===== src/rtl/fir_pkg.sv =====
// Shared FIR widths and sample/product types.
package fir_pkg;

  localparam int unsigned DATA_WIDTH = 16;
  localparam int unsigned COE_WIDTH  = 16;
  localparam int unsigned OUT_WIDTH  = 16;
  localparam int unsigned PROD_WIDTH = DATA_WIDTH + COE_WIDTH;

  typedef logic signed [OUT_WIDTH-1:0]  sample_t;
  typedef logic signed [PROD_WIDTH-1:0] product_t;

endpackage


===== src/rtl/sync_fifo.sv =====
// Synchronous FIFO with a registered head-of-queue output.
// A push while full is accepted only when a pop happens in the same cycle.
module sync_fifo #(
  parameter int unsigned WIDTH = 16,
  parameter int unsigned DEPTH = 4
) (
  input  logic             clk_i,
  input  logic             rst_i,
  input  logic             push,
  input  logic [WIDTH-1:0] wdata,
  input  logic             pop,
  output logic             full,
  output logic             empty,
  output logic [WIDTH-1:0] head
);

  localparam int unsigned AW = (DEPTH > 1) ? $clog2(DEPTH) : 1;
  localparam int unsigned CW = $clog2(DEPTH) + 1;

  logic [WIDTH-1:0] mem [DEPTH];
  logic [AW-1:0]    wr_ptr;
  logic [AW-1:0]    rd_ptr;
  logic [AW-1:0]    rd_next;
  logic [CW-1:0]    count_q;
  logic [CW-1:0]    count_after_pop;
  logic [CW-1:0]    count_d;
  logic             full_q;
  logic             empty_q;
  logic [WIDTH-1:0] head_q;
  logic [WIDTH-1:0] head_d;
  logic             push_ok;
  logic             pop_ok;

  // Qualify push/pop and work out the next head so it can be registered.
  always_comb begin
    pop_ok          = pop && !empty_q;
    push_ok         = push && (!full_q || pop_ok);
    rd_next         = rd_ptr + AW'(pop_ok);
    count_after_pop = count_q - CW'(pop_ok);
    count_d         = count_after_pop + CW'(push_ok);
    head_d          = (count_after_pop == '0) ? wdata : mem[rd_next];
  end

  // Storage array; no reset needed, occupancy tracks validity.
  always_ff @(posedge clk_i) begin
    if (push_ok) begin
      mem[wr_ptr] <= wdata;
    end
  end

  // Pointers, occupancy flags and head register.
  always_ff @(posedge clk_i) begin
    if (rst_i) begin
      wr_ptr  <= '0;
      rd_ptr  <= '0;
      count_q <= '0;
      full_q  <= 1'b0;
      empty_q <= 1'b1;
      head_q  <= '0;
    end else begin
      if (push_ok) begin
        wr_ptr <= wr_ptr + AW'(1);
      end
      rd_ptr  <= rd_next;
      count_q <= count_d;
      full_q  <= (count_d == CW'(DEPTH));
      empty_q <= (count_d == '0);
      head_q  <= head_d;
    end
  end

  assign full  = full_q;
  assign empty = empty_q;
  assign head  = head_q;

endmodule


===== src/rtl/fir_out_decim.sv =====
// FIR output stage: round, saturate, decimate and buffer the product stream.
module fir_out_decim #(
  parameter int unsigned IN_WIDTH    = fir_pkg::PROD_WIDTH,
  parameter int unsigned OUT_WIDTH   = fir_pkg::OUT_WIDTH,
  parameter int unsigned SHIFT       = 15,
  parameter int unsigned DECIM_WIDTH = 8,
  parameter int unsigned FIFO_DEPTH  = 4,
  parameter int unsigned CNT_WIDTH   = 16
) (
  input  logic                   clk_i,
  input  logic                   rst_i,
  input  logic                   en_i,
  input  logic [IN_WIDTH-1:0]    data_i,
  input  logic [DECIM_WIDTH-1:0] decim_i,
  output logic [OUT_WIDTH-1:0]   data_o,
  output logic                   valid_o,
  input  logic                   ready_i,
  output logic [CNT_WIDTH-1:0]   drop_cnt_o,
  output logic [CNT_WIDTH-1:0]   sat_cnt_o
);

  localparam logic signed [IN_WIDTH:0] SAT_MAX =
    {{(IN_WIDTH - OUT_WIDTH + 2){1'b0}}, {(OUT_WIDTH - 1){1'b1}}};
  localparam logic signed [IN_WIDTH:0] SAT_MIN =
    {{(IN_WIDTH - OUT_WIDTH + 2){1'b1}}, {(OUT_WIDTH - 1){1'b0}}};
  localparam logic [OUT_WIDTH-1:0]   OUT_MAX = {1'b0, {(OUT_WIDTH - 1){1'b1}}};
  localparam logic [OUT_WIDTH-1:0]   OUT_MIN = {1'b1, {(OUT_WIDTH - 1){1'b0}}};
  localparam logic [DECIM_WIDTH-1:0] ONE     = DECIM_WIDTH'(1);

  logic signed [IN_WIDTH:0] data_ext;
  logic signed [IN_WIDTH:0] shifted;
  logic [OUT_WIDTH-1:0]     sat_data;
  logic                     clip;

  logic [DECIM_WIDTH-1:0]   phase_q;
  logic [DECIM_WIDTH-1:0]   phase_d;
  logic [DECIM_WIDTH-1:0]   factor_q;
  logic [DECIM_WIDTH-1:0]   factor_d;
  logic [DECIM_WIDTH-1:0]   factor_eff;
  logic [DECIM_WIDTH-1:0]   factor_use;
  logic                     keep;

  logic                     s1_keep;
  logic [OUT_WIDTH-1:0]     s1_data;
  logic                     s1_clip;

  logic                     fifo_full;
  logic                     fifo_empty;
  logic                     fifo_pop;
  logic [OUT_WIDTH-1:0]     fifo_head;

  logic [CNT_WIDTH-1:0]     drop_cnt_q;
  logic [CNT_WIDTH-1:0]     sat_cnt_q;

  assign data_ext = {data_i[IN_WIDTH-1], data_i};

  // Round half up with one guard bit so the add cannot overflow.
  if (SHIFT > 0) begin : g_round
    localparam logic signed [IN_WIDTH:0] HALF = (IN_WIDTH + 1)'(1) << (SHIFT - 1);
    logic signed [IN_WIDTH:0] rnd_sum;
    assign rnd_sum = data_ext + HALF;
    assign shifted = rnd_sum >>> SHIFT;
  end else begin : g_noround
    assign shifted = data_ext;
  end

  // Clamp to the output sample range and flag clipping.
  always_comb begin
    sat_data = shifted[OUT_WIDTH-1:0];
    clip     = 1'b0;
    if (shifted > SAT_MAX) begin
      sat_data = OUT_MAX;
      clip     = 1'b1;
    end else if (shifted < SAT_MIN) begin
      sat_data = OUT_MIN;
      clip     = 1'b1;
    end
  end

  // Decimation phase: keep at phase 0, latch a new factor only there.
  always_comb begin
    factor_eff = (decim_i == '0) ? ONE : decim_i;
    factor_use = (phase_q == '0) ? factor_eff : factor_q;
    keep       = en_i && (phase_q == '0);
    phase_d    = phase_q;
    factor_d   = factor_q;
    if (en_i) begin
      if (phase_q == '0) begin
        factor_d = factor_eff;
      end
      phase_d = (phase_q == factor_use - ONE) ? '0 : phase_q + ONE;
    end
  end

  // Decimator state and stage-1 pipeline register.
  always_ff @(posedge clk_i) begin
    if (rst_i) begin
      phase_q  <= '0;
      factor_q <= ONE;
      s1_keep  <= 1'b0;
      s1_data  <= '0;
      s1_clip  <= 1'b0;
    end else begin
      phase_q  <= phase_d;
      factor_q <= factor_d;
      s1_keep  <= keep;
      s1_data  <= sat_data;
      s1_clip  <= clip;
    end
  end

  assign fifo_pop = !fifo_empty && ready_i;

  // Stage 2: output buffer.
  sync_fifo #(
    .WIDTH (OUT_WIDTH),
    .DEPTH (FIFO_DEPTH)
  ) u_fifo (
    .clk_i (clk_i),
    .rst_i (rst_i),
    .push  (s1_keep),
    .wdata (s1_data),
    .pop   (fifo_pop),
    .full  (fifo_full),
    .empty (fifo_empty),
    .head  (fifo_head)
  );

  // Saturating drop and clip counters, counted as samples reach the buffer.
  always_ff @(posedge clk_i) begin
    if (rst_i) begin
      drop_cnt_q <= '0;
      sat_cnt_q  <= '0;
    end else begin
      if (s1_keep && fifo_full && !fifo_pop && (drop_cnt_q != '1)) begin
        drop_cnt_q <= drop_cnt_q + CNT_WIDTH'(1);
      end
      if (s1_keep && s1_clip && (sat_cnt_q != '1)) begin
        sat_cnt_q <= sat_cnt_q + CNT_WIDTH'(1);
      end
    end
  end

  assign valid_o    = !fifo_empty;
  assign data_o     = fifo_head;
  assign drop_cnt_o = drop_cnt_q;
  assign sat_cnt_o  = sat_cnt_q;

endmodule


===== config.mk =====
export PLATFORM = asap7
export DESIGN_NAME = fir_out_decim
export DESIGN_NICKNAME = d
export VERILOG_FILES = /design/src/rtl/fir_pkg.sv /design/src/rtl/sync_fifo.sv /design/src/rtl/fir_out_decim.sv
export SDC_FILE = /design/constraint.sdc
export NUM_CORES = 1
export LEC_CHECK = 0
export ABC_AREA = 0
export BUFFER_PORTS_ARGS = -buffer_cell BUFx2_ASAP7_75t_R
export CAP_MARGIN = 30
export CORE_ASPECT_RATIO = 2
export CORE_MARGIN = 3
export CORE_UTILIZATION = 60
export CORNER = BC
export DETAILED_ROUTE_END_ITERATION = 12
export PLACE_DENSITY = 0.92
export SYNTH_ARGS = -nofsm -noshare
export SYNTH_HDL_FRONTEND = slang
export SYNTH_SLANG_ARGS = --single-unit

===== constraint.sdc =====
# times in ps, capacitances in fF
create_clock -name clk_i -period 620 [get_ports clk_i]
set_clock_uncertainty 10 [all_clocks]
set_input_delay 0 -clock clk_i [delete_from_list [all_inputs] [get_ports clk_i]]
set_output_delay 0 -clock clk_i [all_outputs]
set_load 3 [all_outputs]

Word level (Yosys, flattened, before mapping)
Memories as Yosys holds them, arrays and structs flattened.
Cells that the tools add are included.
Word-level totals
  memories: 1
  output and inout port bits: 49
  register bits after elaboration: 91
  memory bits (writable): 64
Memories
  u_fifo.mem: depth 4, width 16, read ports 1, clocked after Yosys merged registers in 0, wr ports 1, RTL line sync_fifo.sv:20  | logic [WIDTH-1:0] mem [DEPTH];
Operators by class
  multiplexer cells: 10
  $add $sub $neg: 9
  reductions and logical operators: 18
  $lt $le $gt $ge: 2
  equal/unequal tests: 4
Operators with widths (number)
  adder 32 x 16 -> 33 bit, second input constant: 1
  adder 16 x 1 -> 16 bit, second input constant: 2
  2-to-1 mux 16 bit: 2
  inequality test 16 bit, second input constant: 2
  2-to-1 mux 8 bit: 3
  greater-than comparator 18 x 16 -> 1 bit, second input constant: 1
  < comparator 18 x 16 -> 1 bit, second input constant: 1
  logical NOT 8 bit: 2
  2-to-1 mux 15 bit: 1
  logical AND 1 bit: 9
  adder 8 x 1 -> 8 bit, second input constant: 1
  == test 8 bit: 1
  subtractor 8 x 1 -> 8 bit, second input constant: 1
  logical NOT 3 bit: 2
  2-to-1 mux 1 bit: 4
  adder 3 x 1 -> 3 bit: 1
  == test 3 bit, second input constant: 1
  logical NOT 1 bit: 3
  subtractor 3 x 1 -> 3 bit: 1
  adder 2 x 1 -> 2 bit: 1
  adder 2 x 1 -> 2 bit, second input constant: 1
  OR reduction 2 bit: 1
  logical OR 1 bit: 1

Logic depth before layout (Yosys ltp)
Gate-level depths: netlist of run 1.
  word-level depth: 7
  depth in mapped cells: 10
  depth with buffers taken out: 7

Cells and area by module
From an unflattened synthesis of run 1, not the netlist that was laid out.
Unflattened totals
  cells, all modules: 870
  area, all modules: 112.791 um2
Modules (own cells, without submodules)
  sync_fifo: area each 60.565 um2, instances 1, cells an instance 452
  fir_out_decim: area each 52.226 um2, instances 1, cells an instance 418

Least setup slack after synthesis of run 1
No wires, ideal clock.
  kind: flip-flop to flip-flop
  start point: register phase_q[6]
  end point: register phase_q[6]
  arrival: 244.2 ps
  cell stages (with the launch flop): 11
  library setup time: 11.7 ps
  required time: 598.3 ps
  path slack: 354.1 ps
  path buffers: 3
  clock period less this slack: 265.9 ps
  cells stage by stage: DFFHQNx1 AND4x1 BUFx6f BUFx12f AND2x4 AO221x1 XNOR2x2 AOI211x1 AND5x1 BUFx12f NOR3x2
Between the ends
  cells in the longest elaborated chain, start to end: 5
  elaborated cells on any way between the ends: 6
Ends and longest elaborated chain
  from (decl): RTL line fir_out_decim.sv:35  | logic [DECIM_WIDTH-1:0] phase_q;
  from (signal assigned): RTL line fir_out_decim.sv:104  | phase_q <= phase_d;
  logical NOT 8 bit: RTL line fir_out_decim.sv:83  | factor_use = (phase_q == '0) ? factor_eff : factor_q;
  2-to-1 mux 8 bit
  subtractor 8 x 1 -> 8 bit: RTL line fir_out_decim.sv:91  | phase_d = (phase_q == factor_use - ONE) ? '0 : phase_q + ONE;
  == test 8 bit: RTL line fir_out_decim.sv:91
  2-to-1 mux 8 bit (*): RTL line fir_out_decim.sv:91
Every way passes the cells marked *; elsewhere a longest branch is shown, timed or not.
A chain may end at the register's enable or synchronous reset.

Worst setup path after layout of run 1
  start point: register phase_q[1]
  end point: register phase_q[1]
Same word-level chain as after synthesis.

==> results of run 1 <==
==> cell type report <==
| class | count | share of cell area |
|---|---|---|
| multi-input cells | 551 | 0.4471 |
| well taps | 140 | 0.03094 |
| flip-flops and latches | 155 | 0.3425 |
| clock inverters | 4 | 0.002762 |
| repair buffers | 195 | 0.1079 |
| inverters | 70 | 0.02320 |
| clock buffers | 26 | 0.04552 |
==> power by group through the flow <==
stage               Combinational (mW)  Sequential [mW]  Clock, mW
floorplan                        0.348            0.578          0
global placement                 0.386            0.582          0
detailed placement               0.391            0.584          0
CTS                              0.411            0.572      0.433
global route                     0.430            0.576      0.445
finish                           0.413            0.572      0.433
==> per-stage QoR <==
step                hold WS, ps    util
finish                    1.081  0.7305
global route             0.2616  0.7305
CTS                     0.04795  0.7305
detailed placement        5.070  0.6488
global placement          4.669  0.6488
floorplan                -10.54       -
==> cells by family after synthesis <==
family,count (synthesis),share of synthesized area
buffers and inverters,115,0.06355
XOR/XNOR,38,0.05503
flip-flops,155,0.4062
AND/OR/NAND/NOR,326,0.2779
AO/OA/AOI/OAI,187,0.1973
==> critical path, delay by kind of cell (launching register included) <==
kind            cells  cell delay (ps)
xor+xnor            1               20
flops               1               51
compound gates      2               57
buf+inv             1               18
simple gates        4              209
==> flip-flops by register name (all words and copies together) (netlist names) <==
register        flops
u_fifo.full         1
s1_keep             1
phase_q             8
u_fifo.empty        1
u_fifo.head        16
s1_clip             1
sat_cnt_o          16
u_fifo.mem         64
factor_q            8
u_fifo.count_q      3
s1_data            16
u_fifo.rd_ptr       2
drop_cnt_o         16
u_fifo.wr_ptr       2
==> how the worst min path moves through the flow <==
stage / from / to / slack (ps) / cells after the start
4_1_cts: decim_i[4] / factor_q[4] / 0.05 / 6
3_3_place_gp: data_i[31] / s1_data[15] / 5 / 2
5_1_grt: decim_i[4] / factor_q[4] / 0.3 / 6
6_report: decim_i[4] / factor_q[4] / 1 / 6
3_5_place_dp: data_i[31] / s1_data[15] / 5 / 2
2_1_floorplan: data_i[31] / s1_data[15] / -11 / 1
==> timing repair <==
action | in CTS | in global routing
setup endpoints to repair | 0 | 0
hold buffers | 115 | 0
hold endpoints to repair | 59 | 0
==> Yosys cell counts (all sizes together) (11+ instances only) <==
cell type  count  area (um^2)
OR3           42        3.689
XOR2          15        2.406
AO21          42        3.674
NOR2          11        1.021
OA211         23        2.683
NAND2         43        3.762
OR2           19        1.662
AND4          11        1.152
XNOR2         23        3.718
AND2         101        8.894
DFFHQN       155        45.20
AND3          72        6.415
AOI211        20        3.499
INV           70        3.062
BUF           45        4.010
AOI21         78        9.098
==> per-layer routing <==
| metal | global-route usage | routed length [um] |
|---|---|---|
| M5 | 0.01537 | 49 |
| M6 | 0 | 0 |
| M2 | 0.1260 | 721 |
| M3 | 0.1726 | 1341 |
| M4 | 0.03789 | 307 |
| M7 | 0 | 0 |
==> cell usage in the layout, fill, tap and decap left out, types with 15 or more instances in the layout <==
cell type  instances
XOR2x2            15
OA211x2           23
BUFx10            16
XNOR2x2           21
BUFx2            194
AO21x1            42
DFFHQNx1         155
AOI211x1          20
OR3x1             41
INVx1             70
AND2x2           100
AOI21x1           78
NAND2x1           43
OR2x2             19
AND3x1            71
==> results.py, run 1 <==
metrics = {
    "finish": {
        "fillers": 787,
        "regArea_um2": 45.20,
        "fin_cells": 1141,
        "nets": 1034,
        "design_area_um2": 132.0,
        "multi_input_area_um2": 59.01,
        "syn_to_final_growth_pct": 18.59,
        "antennaDiodeCount": 0,
        "drive_above_1_share": 0.4266,
    },
    "timing": {
        "slew_headroom": 0.4336,
        "rsz0062_at_grt": "no",
        "worst_slack_ps": 241.5,
        "finalCritPeriodShare": 0.6104,
        "finalSetupViolCount": 0,
        "drv_slew": 0,
        "tns_ps": 0,
        "hold_violations": 0,
        "tightestPinTransition_ps": 181.3,
        "min_period_ps": 378.5,
        "fmax_mhz": 2642,
    },
    "placed_design": {
        "pre_cts_ws_ps": 253.7,
        "hpwl_mm": 1.596,
        "placed_area_um2": 117.2,
        "place.gp.congestion": 0.5689,
        "port_buffers": 78,
        "place_inst": 996,
    },
    "power": {
        "p_switching_uw": 412.0,
        "peakVddDrop_mv": 3.762,
        "power.total_mw": 1.418,
        "intPower_mw": 1.006,
        "p_leak_nw": 83.46,
        "clkPwrFrac": 0.306,
        "p_seq_frac": 0.403,
        "p_per_area_nw_per_um2": 10750,
        "combPwrFrac": 0.291,
        "p_sw_frac": 0.2905,
    },
    "synthesis": {
        "synth_cell_types": 39,
        "synth_cells": 821,
        "ys_seq_elements": 155,
        "syn-num-nets": 865,
        "async_flop_share": 0,
        "netlist_area_um2": 111.3,
        "ys_seq_area_frac": 0.4062,
        "syn_area_per_cell_um2": 0.1355,
        "yosys_warnings": 1,
        "synthFlopType": "DFFHQNx1",
    },
    "floorplan": {
        "core_area_um2": 180.6,
        "fp.dieH_um": 25.26,
        "dieArea_um2": 394.8,
        "start_util": 0.6160,
        "ios": 93,
        "rows": 70,
        "chipWidth_um": 15.63,
    },
    "critical_path": {
        "end_kind": "flip-flop",
        "worstPathArrival_ps": 427,
        "reg2reg_slack_ps": 242,
        "critPathSlowestCell": "AND5x1",
        "startpoint_type": "flip-flop",
        "worstSetupEndpoint": "phase_q[1]",
        "critPathLaunch": "phase_q[1]",
        "r2r_cells": 8,
        "critPathMaxFanout": 18,
        "cp_cell_sequence": "AND4x1, NAND2x1, AO32x1, AND2x2, XNOR2x2, AND5x1, AOI211x1, BUFx2",
        "reg2reg_to": "phase_q[1]",
        "worstReg2RegStart": "phase_q[1]",
        "required_ps": 669,
        "worstSetupPathType": "flip-flop to flip-flop",
        "cpPeakStageDelay_ps": 78,
    },
    "grt": {
        "grt_util_all_layers": 0.07343,
        "grt_pass1_wl_mm": 3.781,
        "overflow": 0,
        "grt_max_degree": 34,
        "grt_pass1_vias": 7657,
    },
    "detailed_routing": {
        "drt_iter0_drc": 95,
        "ant_nets": 0,
        "drt_wl_total_mm": 2.420,
        "drt-vias-per-instance": 6.962,
        "route.vias.total": 7944,
        "first_pass_iters": 4,
        "wl_per_cell_um": 2.121,
        "drc": 0,
    },
    "clock_tree": {
        "post_cts.repair.setup_buffers": 0,
        "cts.htree.levels": 4,
        "cts_resized": 0,
        "cts_tree": "done",
        "cts-root-buf": "BUFx4",
        "clock-sinks": 155,
        "cts_buffers": 17,
        "clock_latency_ps": 63,
        "clock_path_buffers": 2,
        "path_clk_slew_ps": 12,
    },
    "flow_run": {
        "max-cap-violations": 0,
    },
    "run_status": {
        "outcome": "finished clean",
    },
    "hold_path": {
        "holdCritPathClass": "primary input to flip-flop",
    },
}
No activity file was read; power rests on OpenSTA's default activity.
==> run 2, diff against run 1 <==
Settings changed: ABC_AREA 0 to 1, CORE_UTILIZATION 60 to 54, PLACE_DENSITY 0.92 to 0.88.
Clock period 620 ps to 315 ps, I/O delays scaled along.
==> results.py, run 2 <==
metrics = {
    "detailed_routing": {
        "drt_wl_total_mm": 2.388,
        "drc": 0,
        "first_pass_iters": 5,
        "dr_wl_m3_mm": 1.331,
        "route.vias.total": 8087,
        "ant_nets": 0,
        "wl_per_cell_um": 1.934,
        "drt_iter0_drc": 79,
        "drt-vias-per-instance": 6.548,
        "wl_m2_um": 740,
        "wl_m4_um": 220,
        "dr.max_layer_used": "M5",
    },
    "synthesis": {
        "synth_commonest_cells": "DFFHQNx1, NAND2x1, INVx1, AO21x1, OA21x2",
        "syn_area_per_cell_um2": 0.1291,
        "synth_cells": 865,
        "syn-num-nets": 909,
        "netlist_area_um2": 111.7,
        "netlist_top_cells_area": "DFFHQNx1, NAND2x1, AO21x1, OA21x2, INVx1",
        "synth_cell_types": 31,
        "ys_seq_elements": 155,
        "yosysTopAreaCellShare": 0.4047,
        "async_flop_share": 0,
        "ys_seq_area_frac": 0.4047,
        "yosysTopAreaCell": "DFFHQNx1",
        "synthFlopType": "DFFHQNx1",
        "synth_most_common_cell": "DFFHQNx1",
        "yosys_warnings": 1,
    },
    "hold_path": {
        "holdCritPathClass": "primary input to flip-flop",
    },
    "timing": {
        "slew_headroom": 0.6052,
        "tightestPinTransition_ps": 126.4,
        "min_period_ps": 302.1,
        "finalCritPeriodShare": 0.9590,
        "finalSetupViolCount": 0,
        "tns_ps": 0,
        "hold_ws_ps": 2.798,
        "drv_slew": 0,
        "fmax_mhz": 3310,
        "hold_violations": 0,
        "worst_slack_ps": 12.93,
    },
    "critical_path": {
        "cp_cell_sequence": "NAND2x1, NOR2x2, NAND2x2, INVx2, AOI21x1, BUFx2, INVx2, NOR2x2, AOI21x1, INVx1, AOI21x1, OAI21x1, NOR2x2, AOI21x1",
        "critPathMaxFanout": 8,
        "worstSetupPathType": "flip-flop to flip-flop",
        "critPathLaunch": "phase_q[2]",
        "worstReg2RegStart": "phase_q[2]",
        "r2r_cells": 14,
        "critPathSlowestCell": "DFFHQNx1",
        "end_kind": "flip-flop",
        "cpPeakStageDelay_ps": 48,
        "reg2reg_to": "phase_q[4]",
        "reg2reg_slack_ps": 13,
        "worstPathArrival_ps": 342,
        "crit_cells": 14,
        "critPathBufInv": 4,
        "startpoint_type": "flip-flop",
        "crit_top_cell": "AOI21x1",
        "required_ps": 355,
        "cp_top_family": "simple AND/OR/NAND/NOR gates",
        "worstSetupEndpoint": "phase_q[4]",
    },
    "finish": {
        "regMostFlops": "u_fifo.mem",
        "final_common_cell": "BUFx2",
        "antennaDiodeCount": 0,
        "largest_reg_flops": 64,
        "drive_above_1_share": 0.3717,
        "syn_to_final_growth_pct": 23.39,
        "nets": 1119,
        "most-common-layout-cells": "BUFx2, DFFHQNx1, NAND2x1, INVx1, AO21x1",
    },
    "floorplan": {
        "rows": 74,
        "fp.dieH_um": 26.34,
        "ios": 93,
        "start_util": 0.5535,
        "dieArea_um2": 425.9,
        "core_area_um2": 201.8,
        "chipWidth_um": 16.17,
    },
    "grt": {
        "grt_util_all_layers": 0.06822,
        "grt_pass1_wl_mm": 3.826,
        "overflow": 0,
        "grt_pass1_vias": 7897,
        "grt_max_degree": 41,
    },
    "run_status": {
        "outcome": "finished clean",
    },
    "clock_tree": {
        "clock_path_buffers": 2,
        "clock_latency_ps": 65,
        "cts_tree": "done",
        "cts.htree.levels": 4,
        "clock-sinks": 155,
        "cts-root-buf": "BUFx4",
        "cts_resized": 0,
        "cts_buffers": 17,
        "path_clk_slew_ps": 12,
    },
    "power": {
        "peakVddDrop_mv": 10.44,
        "p_leak_nw": 85.15,
        "p_per_area_nw_per_um2": 21370,
    },
    "flow_run": {
        "max-cap-violations": 0,
    },
    "placed_design": {
        "port_buffers": 78,
        "place.gp.congestion": 0.5570,
        "pre_cts_ws_ps": 24.50,
        "hpwl_mm": 1.613,
    },
}
## run 2: final cells by class
cell class	count	area, um^2
fill	917	63.95
clock buffer	26	6.576
timing repair buffer	229	17.19
multi-input combinational	560	58.68
sequential	155	45.20
inverter	112	4.943
tap	148	4.316
clock inverter	5	0.9040
## run 2: metrics by stage
stage | cell area (um^2) | std cells | util | power (mW)
after floorplan | 111.7 | 865 | - | 1.857
after global placement | 120.5 | 1071 | 0.5973 | 1.981
after detailed placement | 120.7 | 1072 | 0.5981 | 1.990
after CTS | 137.5 | 1232 | 0.6817 | 2.942
after global routing | 137.8 | 1235 | 0.6830 | 3.019
final | 137.8 | 1235 | 0.6830 | 2.945
## run 2: cells by family after synthesis
logic type             share of synthesized area
buffers and inverters                    0.06984
AO/OA/AOI/OAI                             0.2411
XOR/XNOR                                 0.03747
AND/OR/NAND/NOR                           0.2469
flip-flops                                0.4047
## run 2: repair_timing
item,in CTS,in global routing
hold buffers,129,0
setup buffers,0,3
endpoints found under the hold margin,73,0
endpoints found under the setup margin,0,4
## run 2: report_power, final
part	internal (mW)	switching, mW	leakage [nW]	total [mW]
Combinational	0.440	0.458	54.9	0.899
Clock	0.614	0.315	6.87	0.929
Sequential	1.02	0.0936	23.4	1.12
## run 2: tightest hold or removal path: cells and delay by family
kind                   cells  cell delay [ps]
buffers and inverters      4               50
AO/OA/AOI/OAI              1                7
XOR/XNOR                   1               17
AND/OR/NAND/NOR            1               12
## run 2: worst min path at each step
stage / from / endpoint / slack [ps] / cells after the start
floorplan: data_i[29] / s1_data[14] / -6 / 2
global placement: data_i[29] / s1_data[14] / 10 / 3
detailed placement: data_i[29] / s1_data[14] / 10 / 3
CTS: data_i[15] / s1_data[1] / 0.6 / 7
global route: data_i[31] / s1_data[15] / 0.7 / 6
finish: data_i[15] / s1_data[1] / 3 / 7
## run 2: per-layer routing
metal,up-vias,GRT usage
M2,4317,0.1227
M5,0,0.02278
M7,-,0
M1,3245,-
M6,0,0
M4,88,0.02419
M3,437,0.1577
==> run 3, diff against run 2 <==
Settings changed: CORE_UTILIZATION 54 to 38, PLACE_DENSITY 0.88 to 0.67.
Clock period 315 ps to 381 ps, I/O delays scaled along.
==> results.py, run 3 (same netlist as run 2, synthesis figures left out) <==
metrics = {
    "run_status": {
        "outcome": "finished clean",
    },
    "clock_tree": {
        "cts-root-buf": "BUFx8",
        "cts_tree": "done",
        "cts_hold_buffers": 120,
        "cts.htree.levels": 4,
        "path_clk_slew_ps": 11,
        "clock_path_buffers": 2,
        "clock-sinks": 155,
        "cts_resized": 0,
        "clock_latency_ps": 60,
        "cts_buffers": 17,
        "post_cts.repair.setup_buffers": 0,
    },
    "finish": {
        "drive_above_1_share": 0.3599,
        "largest_reg_flops": 64,
        "syn_to_final_growth_pct": 23.42,
        "regMostFlops": "u_fifo.mem",
        "fillers": 1444,
        "nets": 1098,
        "most-common-layout-cells": "BUFx2, DFFHQNx1, NAND2x1, INVx1, AO21x1",
        "final_common_cell": "BUFx2",
        "antennaDiodeCount": 0,
    },
    "power": {
        "p_per_area_nw_per_um2": 18380,
        "p_leak_nw": 84.85,
        "peakVddDrop_mv": 5.428,
        "power.total_mw": 2.533,
    },
    "grt": {
        "grt_util_all_layers": 0.05365,
        "grt_pass1_wl_mm": 3.758,
        "grt_pass1_vias": 7545,
        "grt_max_degree": 41,
        "overflow": 0,
    },
    "floorplan": {
        "start_util": 0.3886,
        "dieArea_um2": 548.1,
        "core_area_um2": 287.4,
        "rows": 88,
        "fp.dieH_um": 30.24,
        "ios": 93,
        "chipWidth_um": 18.12,
    },
    "detailed_routing": {
        "drc": 0,
        "first_pass_iters": 4,
        "wl_m2_um": 796,
        "ant_nets": 0,
        "wl_m4_um": 225,
        "wl_per_cell_um": 1.911,
        "drt_iter0_drc": 83,
        "route.vias.total": 7724,
        "dr_wl_m3_mm": 1.274,
        "drt-vias-per-instance": 6.214,
        "drt_wl_total_mm": 2.375,
    },
    "hold_path": {
        "holdCritPathClass": "primary input to flip-flop",
    },
    "placed_design": {
        "place.gp.congestion": 0.5201,
        "port_buffers": 78,
        "hpwl_mm": 1.668,
    },
    "timing": {
        "min_period_ps": 308.9,
        "slew_headroom": 0.5412,
        "fmax_mhz": 3237,
        "finalCritPeriodShare": 0.8108,
        "drv_slew": 0,
        "tightestPinTransition_ps": 146.8,
        "finalSetupViolCount": 0,
        "hold_violations": 0,
        "rsz0062_at_grt": "no",
        "tns_ps": 0,
    },
    "critical_path": {
        "required_ps": 418,
        "end_kind": "flip-flop",
        "critPathMaxFanout": 8,
        "startpoint_type": "flip-flop",
        "worstPathArrival_ps": 345,
        "worstSetupPathType": "flip-flop to flip-flop",
    },
    "flow_run": {
        "max-cap-violations": 0,
    },
}
run 3: changes by cell type in the layout (fill, tap and decap cells not counted), sizes merged:
cell	change
INV	+3
BUF	-22
CKINVDC	-1
run 3: where the power goes:
part           switching (mW)  leakage [nW]  internal, mW
clock                   0.295          8.15         0.584
sequential             0.0772          23.4         0.848
combinational           0.373          53.3         0.357
total                   0.745          84.8          1.79
run 3: through the flow:
stage                     hold slack (ps)  cell area [um^2]  setup WS [ps]  utilization  cells
after global placement              9.232             120.5          79.79       0.4192   1090
after detailed placement            9.245             120.6          76.22       0.4197   1091
after floorplan                    -5.662             111.7          99.82            -    865
after global routing                3.023             137.8          62.86       0.4796   1243
final                               3.072             137.8          72.10       0.4796   1243
after CTS                          0.1376             137.8          74.91       0.4796   1243
run 3: final cells by class:
cell class / instances / area [um^2] / share of cell area
Sequential cell: 155 / 45.20 / 0.3279
Timing Repair Buffer: 208 / 15.43 / 0.1119
Multi-Input combinational cell: 560 / 58.68 / 0.4257
Clock inverter: 7 / 0.9040 / 0.006558
Inverter: 112 / 4.943 / 0.03586
Clock buffer: 25 / 7.552 / 0.05479
Tap cell: 176 / 5.132 / 0.03723
run 3: metal layers:
layer	vias to the layer above	part of all wire	track usage
M7	-	0	0
M4	57	0.095	0.02272
M1	3204	-	-
M6	0	0	0
M2	4161	0.34	0.09856
M3	302	0.54	0.1183
M5	0	0.033	0.01924
run 3: worst paths after layout:
check / start / endpoint / slack [ps] / depth (start not counted)
hold / removal: en_i / s1_keep / 3 / 5
hold reg to reg: drop_cnt_o[3] / drop_cnt_o[3] / 26 / 1
setup / recovery: phase_q[5] / phase_q[1] / 72 / 13
setup reg to reg: phase_q[5] / phase_q[1] / 72 / 13
run 3: critical path, cell delays in order (launching register included):
cell and delay [ps]:
DFFHQNx1 54, NAND2x2 18, NOR2x2 24, NAND2x2 31, NAND2x1 12, NAND2x1 24, NAND2x1 14, NOR2x2 19
AOI21x1 13, INVx1 11, AOI21x1 10, OAI21x1 15, NOR2x2 21, AOI21x1 11
